File: config.mk
export PLATFORM = ihp-sg13g2
export DESIGN_NAME = sram_stage_sequencer
export DESIGN_NICKNAME = d
export VERILOG_FILES = /design/src/rtl/sram_stage_sequencer.sv
export SDC_FILE = /design/constraint.sdc
export NUM_CORES = 1
export LEC_CHECK = 0
export ABC_AREA = 1
export BUFFER_PORTS_ARGS = -buffer_cell sg13g2_buf_2
export CAP_MARGIN = 10
export CORE_UTILIZATION = 37
export DETAILED_ROUTE_END_ITERATION = 6
export PLACE_DENSITY = 0.69
export SLEW_MARGIN = 0
export SYNTH_ARGS = -nofsm -noshare
export SYNTH_HDL_FRONTEND = slang
export SYNTH_SLANG_ARGS = --single-unit
File: constraint.sdc
create_clock -name CLOCK_50_I -period 2.1 [get_ports CLOCK_50_I]
set_input_delay 0.42 -clock CLOCK_50_I [delete_from_list [all_inputs] [get_ports CLOCK_50_I]]
set_output_delay 0.42 -clock CLOCK_50_I [all_outputs]
set_load 0.05 [all_outputs]
File: src/rtl/sram_stage_sequencer.sv
// SRAM ownership sequencer: UART load, then an ordered chain of decoding stages, then VGA display.
// Build option: define SEQ_SIM_BYPASS_EN to skip the UART load after SIM_DELAY idle cycles (SRAM preloaded).
module sram_stage_sequencer #(
  parameter int NUM_STAGES   = 3,
  parameter int UART_TIMEOUT = 49999999,
  parameter int TIMER_W      = 26,
  parameter int SIM_DELAY    = 10
) (
  input  logic                     CLOCK_50_I,
  input  logic                     resetn,
  input  logic                     uart_rx_i,
  input  logic                     pb_start,
  input  logic [NUM_STAGES-1:0]    stage_mask,
  input  logic [17:0]              uart_sram_address,
  input  logic [15:0]              uart_sram_write_data,
  input  logic                     uart_sram_we_n,
  output logic                     uart_rx_initialize,
  output logic                     uart_rx_enable,
  output logic                     vga_enable,
  input  logic [17:0]              vga_sram_address,
  output logic [NUM_STAGES-1:0]    stage_start,
  input  logic [NUM_STAGES-1:0]    stage_finish,
  input  logic [18*NUM_STAGES-1:0] stage_sram_address,
  input  logic [16*NUM_STAGES-1:0] stage_sram_write_data,
  input  logic [NUM_STAGES-1:0]    stage_sram_we_n,
  output logic [17:0]              sram_address,
  output logic [15:0]              sram_write_data,
  output logic                     sram_we_n,
  output logic [2:0]               active_stage,
  output logic                     busy,
  output logic [2:0]               state_o
);

  typedef enum logic [2:0] {
    S_IDLE      = 3'd0,
    S_UART_EN   = 3'd1,
    S_UART_WAIT = 3'd2,
    S_STAGE_RUN = 3'd3,
    S_STAGE_GAP = 3'd4
  } state_e;

  typedef struct packed {
    logic       found;
    logic [2:0] idx;
  } pick_t;

`ifdef SEQ_SIM_BYPASS_EN
  localparam bit BYPASS_EN = 1'b1;
`else
  localparam bit BYPASS_EN = 1'b0;
`endif

  localparam logic [TIMER_W-1:0] TIMEOUT_VAL = TIMER_W'(UART_TIMEOUT);
  localparam logic [TIMER_W-1:0] SIM_VAL     = TIMER_W'(SIM_DELAY);

  // Lowest set bit of mask at or above index 'from'.
  function automatic pick_t pick_from(input logic [NUM_STAGES-1:0] mask, input logic [3:0] from);
    pick_t p;
    p = '0;
    for (int k = NUM_STAGES - 1; k >= 0; k--) begin
      if (mask[k] && (4'(k) >= from)) begin
        p.found = 1'b1;
        p.idx   = 3'(k);
      end
    end
    return p;
  endfunction

  function automatic logic [NUM_STAGES-1:0] onehot(input logic [2:0] idx);
    logic [NUM_STAGES-1:0] v;
    for (int k = 0; k < NUM_STAGES; k++) v[k] = (idx == 3'(k));
    return v;
  endfunction

  state_e                 state_q;
  logic [2:0]             stage_idx_q;
  logic [2:0]             active_stage_q;
  logic [NUM_STAGES-1:0]  run_mask_q;
  logic [NUM_STAGES-1:0]  start_q;
  logic                   rx_init_q;
  logic                   rx_en_q;
  logic                   vga_en_q;
  logic [TIMER_W-1:0]     timer_q;
  logic [TIMER_W-1:0]     timer_d;

  logic                   uart_start;
  logic                   bypass_fire;
  logic                   timeout_hit;
  pick_t                  first_pick;
  pick_t                  next_pick;

  logic [17:0]            stg_addr;
  logic [15:0]            stg_data;
  logic                   stg_we_n;
  logic                   stg_finish;

  assign uart_start  = ~uart_rx_i | pb_start;
  assign bypass_fire = BYPASS_EN && (timer_q == SIM_VAL);
  assign timeout_hit = (timer_q == TIMEOUT_VAL) && (uart_sram_address != 18'd0);
  assign first_pick  = pick_from(stage_mask, 4'd0);
  assign next_pick   = pick_from(run_mask_q, {1'b0, stage_idx_q} + 4'd1);

  // Idle timer: restarts on every UART write or init pulse, saturates instead of wrapping.
  always_comb begin
    // NOTE: every path assigns timer_d, so no latch is inferred.
    timer_d = timer_q;
    if (rx_init_q || !uart_sram_we_n) timer_d = '0;
    else if (!(&timer_q))             timer_d = timer_q + TIMER_W'(1);
  end

  always_ff @(posedge CLOCK_50_I or negedge resetn) begin
    if (!resetn) timer_q <= '0;
    else         timer_q <= timer_d;
  end

  // Bus and finish of the selected stage, picked with constant indices only.
  always_comb begin
    stg_addr   = '0;
    stg_data   = '0;
    stg_we_n   = 1'b1;
    stg_finish = 1'b0;
    for (int k = 0; k < NUM_STAGES; k++) begin
      if (stage_idx_q == 3'(k)) begin
        stg_addr   = stage_sram_address[18*k +: 18];
        stg_data   = stage_sram_write_data[16*k +: 16];
        stg_we_n   = stage_sram_we_n[k];
        stg_finish = stage_finish[k];
      end
    end
  end

  always_ff @(posedge CLOCK_50_I or negedge resetn) begin
    if (!resetn) begin
      state_q        <= S_IDLE;
      stage_idx_q    <= '0;
      active_stage_q <= '0;
      run_mask_q     <= '0;
      start_q        <= '0;
      rx_init_q      <= 1'b0;
      rx_en_q        <= 1'b0;
      vga_en_q       <= 1'b1;
    end else begin
      // NOTE: nonblocking defaults make the UART controls single-cycle pulses.
      rx_init_q <= 1'b0;
      rx_en_q   <= 1'b0;
      unique case (state_q)
        S_IDLE: begin
          if (uart_start) begin
            rx_init_q <= 1'b1;
            vga_en_q  <= 1'b0;
            state_q   <= S_UART_EN;
          end else if (bypass_fire) begin
            run_mask_q <= stage_mask;
            if (first_pick.found) begin
              stage_idx_q    <= first_pick.idx;
              active_stage_q <= first_pick.idx;
              start_q        <= onehot(first_pick.idx);
              vga_en_q       <= 1'b0;
              state_q        <= S_STAGE_RUN;
            end
          end
        end
        S_UART_EN: begin
          rx_en_q <= 1'b1;
          state_q <= S_UART_WAIT;
        end
        S_UART_WAIT: begin
          if (timeout_hit) begin
            rx_init_q  <= 1'b1;
            run_mask_q <= stage_mask;
            if (first_pick.found) begin
              stage_idx_q    <= first_pick.idx;
              active_stage_q <= first_pick.idx;
              start_q        <= onehot(first_pick.idx);
              state_q        <= S_STAGE_RUN;
            end else begin
              vga_en_q <= 1'b1;
              state_q  <= S_IDLE;
            end
          end
        end
        S_STAGE_RUN: begin
          if (stg_finish) begin
            start_q        <= '0;
            active_stage_q <= '0;
            state_q        <= S_STAGE_GAP;
          end
        end
        S_STAGE_GAP: begin
          if (next_pick.found) begin
            stage_idx_q    <= next_pick.idx;
            active_stage_q <= next_pick.idx;
            start_q        <= onehot(next_pick.idx);
            state_q        <= S_STAGE_RUN;
          end else begin
            vga_en_q <= 1'b1;
            state_q  <= S_IDLE;
          end
        end
        default: state_q <= S_IDLE;
      endcase
    end
  end

  // SRAM owner mux; write enable held inactive whenever the owner cannot write.
  always_comb begin
    sram_address    = '0;
    sram_write_data = '0;
    sram_we_n       = 1'b1;
    unique case (state_q)
      S_UART_EN, S_UART_WAIT: begin
        sram_address    = uart_sram_address;
        sram_write_data = uart_sram_write_data;
        sram_we_n       = uart_sram_we_n;
      end
      S_STAGE_RUN: begin
        sram_address    = stg_addr;
        sram_write_data = stg_data;
        sram_we_n       = stg_we_n;
      end
      S_IDLE:  sram_address = vga_sram_address;
      default: ;
    endcase
  end

  assign stage_start        = start_q;
  assign uart_rx_initialize = rx_init_q;
  assign uart_rx_enable     = rx_en_q;
  assign vga_enable         = vga_en_q;
  assign active_stage       = active_stage_q;
  assign busy               = (state_q != S_IDLE);
  assign state_o            = state_q;

endmodule

Word level (Yosys, flattened, before mapping)
Index checks and enable logic that the tools add are counted.

Bits in registers: 44. Input bits: 168. Output and inout port bits: 48.

Add/sub/neg operators: 2. Order comparisons: 3. Equality and inequality tests: 19. Muxes and demuxes: 48. Bitwise logic cells: 2. Reduce and logical (&&, ||, !) cells: 22.

Operator list (count): 18-bit two-way mux (3); 18-bit case mux with 3 select lines (1); 26-bit two-way mux (2); 16-bit two-way mux (3); 16-bit case mux with 2 select lines (1); 3-bit two-way mux (10); 26-bit by 1-bit adder with 26-bit output (second input constant) (1); 26-bit == test (second input constant) (1); 26-bit AND reduction (1); 4-bit two-way mux (6); 3-bit case mux with 3 select lines (2); 18-bit nonzero test (1); 2-bit != test (second input constant) (8); 3-bit by 2-bit == test with 1-bit output (second input constant) (5); 3-bit case mux with 5 select lines (1); 1-bit two-way mux (13); 3-bit by 1-bit == test with 1-bit output (second input constant) (4); 3-bit logical NOT (4); 5-bit AND reduction (2); 3-bit nonzero test (3); 1-bit by 4-bit greater-or-equal comparator with 1-bit output (first input constant) (2); 3-bit case mux with 2 select lines (1); 3-bit by 1-bit adder with 4-bit output (second input constant) (1); 2-bit by 4-bit greater-or-equal comparator with 1-bit output (first input constant) (1); 14 further kinds (19).

Longest topological paths before layout
Depth after elaboration: 9. Mapped depth: 14. Depth with buffers taken out: 12.

Worst setup path after synthesis
No wires, ideal clock.

Kind: register to output. From: reg state_q[1], in the netlist state_o[1]. To: out sram_we_n. Arrival time: 1.369 ns. Required time: 1.680 ns. Slack: 0.311 ns. Stages on the path, launching flop included: 9. Cell sequence: dfrbpq_1 > inv_1 > nor2_1 > inv_1 > nor2_1 > nor2_1 > inv_1 > buf_1 > a22oi_1.

Cells in the longest elaborated chain, start to end: 3.

Ends and longest elaborated chain: from (decl) (line 75) `state_e state_q;`; from (signal assigned) (line 134) `state_q <= S_IDLE;`; from (signal assigned) (line 151) `state_q <= S_UART_EN;`; from (signal assigned) (line 159) `state_q <= S_STAGE_RUN;`; 3-bit by 1-bit == test with 1-bit output / 3-bit by 2-bit == test with 1-bit output (equally long branches) (line 210) `unique case (state_q)`; 2-bit OR reduction (line 210); 1-bit case mux with 2 select lines * (line 210); to (decl) (line 28) `output logic sram_we_n,`.

Mark *: on every way between the ends. The rest lies on a longest branch, timed or not.

Worst setup path after layout
From: reg stage_idx_q[1]. To: out sram_write_data[6].

Cells in the longest elaborated chain, start to end: 5.

Ends and longest elaborated chain: from (decl) (line 76) `logic [2:0] stage_idx_q;`; from (signal assigned) (line 155) `stage_idx_q <= first_pick.idx;`; from (signal assigned) (line 172) `stage_idx_q <= first_pick.idx;`; from (signal assigned) (line 191) `stage_idx_q <= next_pick.idx;`; 3-bit logical NOT (line 123) `if (stage_idx_q == 3'(k)) begin`; 16-bit two-way mux (2 in series) (line 123); 16-bit two-way mux * (line 123); 16-bit case mux with 2 select lines * (line 210); to (decl) (line 27) `output logic [15:0] sram_write_data,`.

Marked as above.

==> run metrics <==
RSZ-0062 raised after global routing=no; ratio of total power to cell area=613 nW/µm²; antenna viol nets, final=0; final WL=19.6 mm; Layout Skew=4.07 ps; H-tree Lvls=3; Initial Util=38.7%; vias in the first global route=4188; setup tns final=0 ps; gr ovfl total=0; Num CTS Buffers=9; Yosys top cell by area=dfrbpq_1; crit-path max FO=8; Max Clk Rate=0.522 GHz; worst hold margin=292 ps; largest net degree at the start of global routing=9; CP endpoint kind=output port; count of buffers from port buffering=214; top cell type's share of synthesized area=34.7%; syn nets=610; Die Wd=157 µm; r2r setup slk=280 ps; Metal4 WL=930 µm; arrival time worst endpoint=1500 ps; DR iter-0 viols=217; vias per cell=5.85; Final Net Count=854; Synth warnings=1; Pleak=448 nW; ANT cells=0; Final Critical Period=1920 ps; final worst-path cycle share=91.2%; multi-input logic area=3070 µm²; Req. time, crit path=1680 ps; max cap viols=0; post-synthesis sequential area ratio=34.7%; Synth area leaders=dfrbpq_1 (35%), nand2_1 (10%), a221oi_1 (8.4%); clk buf depth=2; via count=4009; Detailed Routing Iterations Pass 1=4; core box area=14200 µm²; die area=24600 µm²; Syn Inst Count=442; HP Class=flop to flop; WL Metal3=9.72 mm; count of cell types in the netlist=27; critical path class=flop to output port; setup bufs post-CTS=0; placed cell count=675; # setup viols final=0; synth-to-layout area growth=40.7%; final hold violation count=0; max-fanout violation count=0; worst-path cell chain=inv_1 > nor2_1 > buf_1 > a221oi_1 > o21ai_1 > buf_2; status=finished, final reports clean; CTS Hold Buffers Added=0; Crit-path slowest cell=nor2_1; Post-Syn Area=5510 µm²; #FFs+latches synth=39; CP peak stage delay=310 ps; Fillers=854; Metal2 WL=8.95 mm; Place WS=321 ps; GP Congestion=0.691; I/O pin total=216; hpwl dp=16.9 mm; TritonCTS clock tree=done; maximum vdd drop=8.64 mV; final worst slack=184 ps; clock sinks=39; Mean Syn Cell Area=12.5 µm²; Tap Cells=0; Final Max Tran Viols=0; row cnt=31; share of cells above drive strength 1=35.9%; Post-Layout Cell Count=685; initial antenna violation count=0; GRT Overall Usage=10.6%; Chip Height=157 µm; Worst setup SP type=flop; actual slew at the worst max-slew pin=375 ps; Reg clk slew, reported paths=40 ps; global-route wire length before repair=28.8 mm; detailed-route DRC error count=0; CP delay by family, top=buffers and inverters; FF+latch area=1910 µm²; Avg WL per Cell=28.6 µm; CTS root buffer=buf_4; CP Buf/Inv Count=3; Slew HR=85.1%; clock latency on the worst-skew pair=220 ps
[cell families (layout without fill, tap and decap cells)]
group                  Yosys count  in the layout  synth area share (%)
XOR/XNOR                         2              2                 0.527
AND/OR/NAND/NOR                201            201                  31.3
AO/OA/AOI/OAI                  118            118                  23.4
multiplexers                     1              1                 0.330
flip-flops                      39             39                  34.7
buffers and inverters           80            323                  9.59
other                            1              1                 0.132
[layout make-up]
type / count / area share [%]
Timing Repair Buffer: 263 / 30.3
Multi-Input combinational cell: 322 / 39.6
Inverter: 50 / 3.58
Clock inverter: 1 / 0.0702
Sequential cell: 39 / 24.7
Tie cell: 1 / 0.0937
Clock buffer: 9 / 1.69
[cell usage after synthesis]
library cell,number
a21oi_1,10
a221oi_1,32
a22oi_1,25
and2_1,33
and3_1,1
buf_1,26
buf_4,3
buf_8,1
dfrbpq_1,39
inv_1,50
mux2_1,1
nand2_1,78
nand2_2,11
nand2b_1,5
nand3_1,23
nand3b_1,1
nand4_1,8
nor2_1,24
nor2b_1,2
nor3_1,5
nor3_2,4
nor4_1,5
o21ai_1,51
or4_1,1
tielo,1
xnor2_1,1
xor2_1,1
[state kept, by name, summed over array words and instances, names as in the netlist]
register            flops
timer_q                26
active_stage            2
vga_enable              1
stage_idx_q             2
uart_rx_enable          1
state_o                 3
run_mask_q              2
uart_rx_initialize      1
stage_start             1
[worst register-to-register path: cells and delay by family, from the launching register on]
kind | cells | stage delay, ps
and+or+nand+nor | 7 | 1090
buffers and inverters | 2 | 310
DFF | 1 | 190
AOI/OAI and AO/OA | 1 | 80
[power breakdown]
| part | total (mW) | internal, mW | switching, mW |
|---|---|---|---|
| logic | 3.23 | 0.988 | 2.24 |
| clock network | 0.328 | 0.159 | 0.170 |
| registers | 1.20 | 1.15 | 0.0436 |
| total | 4.75 | 2.30 | 2.45 |
[routing by layer]
layer	track usage [%]	vias up	part of all wire, %
Metal4	0.631	2	4.7
Metal3	18.6	139	50
Metal2	23.6	1819	46
Metal1	-	2049	-
Metal5	0	-	0.020
[worst paths after layout]
kind,endpoint,cells past startpoint,start
max in group asynchronous,active_stage[0],3,resetn
worst min-delay path,timer_q[23],2,timer_q[23]
worst max register to register,timer_q[4],10,timer_q[0]
worst max-delay path,sram_write_data[6],6,stage_idx_q[1]
min in group asynchronous,timer_q[14],1,resetn
worst min register to register,timer_q[23],2,timer_q[23]
[cells in the final DEF, fill, tap and decap left out, types with 2 or more instances in the layout]
cell | Yosys | routed
a221oi_1 | 32 | 32
nand2_1 | 78 | 78
nor2_2 | 0 | 2
a22oi_1 | 25 | 25
nand4_1 | 8 | 8
and2_1 | 33 | 33
nor2b_1 | 2 | 2
buf_2 | 0 | 216
dfrbpq_1 | 39 | 39
buf_4 | 3 | 9
nand2_2 | 11 | 11
buf_1 | 26 | 44
nor2_1 | 24 | 22
buf_8 | 1 | 3
a21oi_1 | 10 | 10
nor4_1 | 5 | 5
nand3_1 | 23 | 23
nand2b_1 | 5 | 5
o21ai_1 | 51 | 51
nor3_2 | 4 | 4
inv_1 | 50 | 50
nor3_1 | 5 | 5
[metrics by stage]
step	area, µm²	power, mW	utilization [%]
final	7750	4.75	54.5
after global routing	7750	5.02	54.5
after CTS	7740	4.72	54.4
after detailed placement	7600	4.39	53.4
after global placement	7600	4.37	53.4
after floorplan	5510	3.29	-
[what timing repair did]
action	CTS	global route
endpoints found under the setup margin	0	18
resized for setup	0	4
endpoints found under the hold margin	0	0
(Power assumes the default switching activity.)
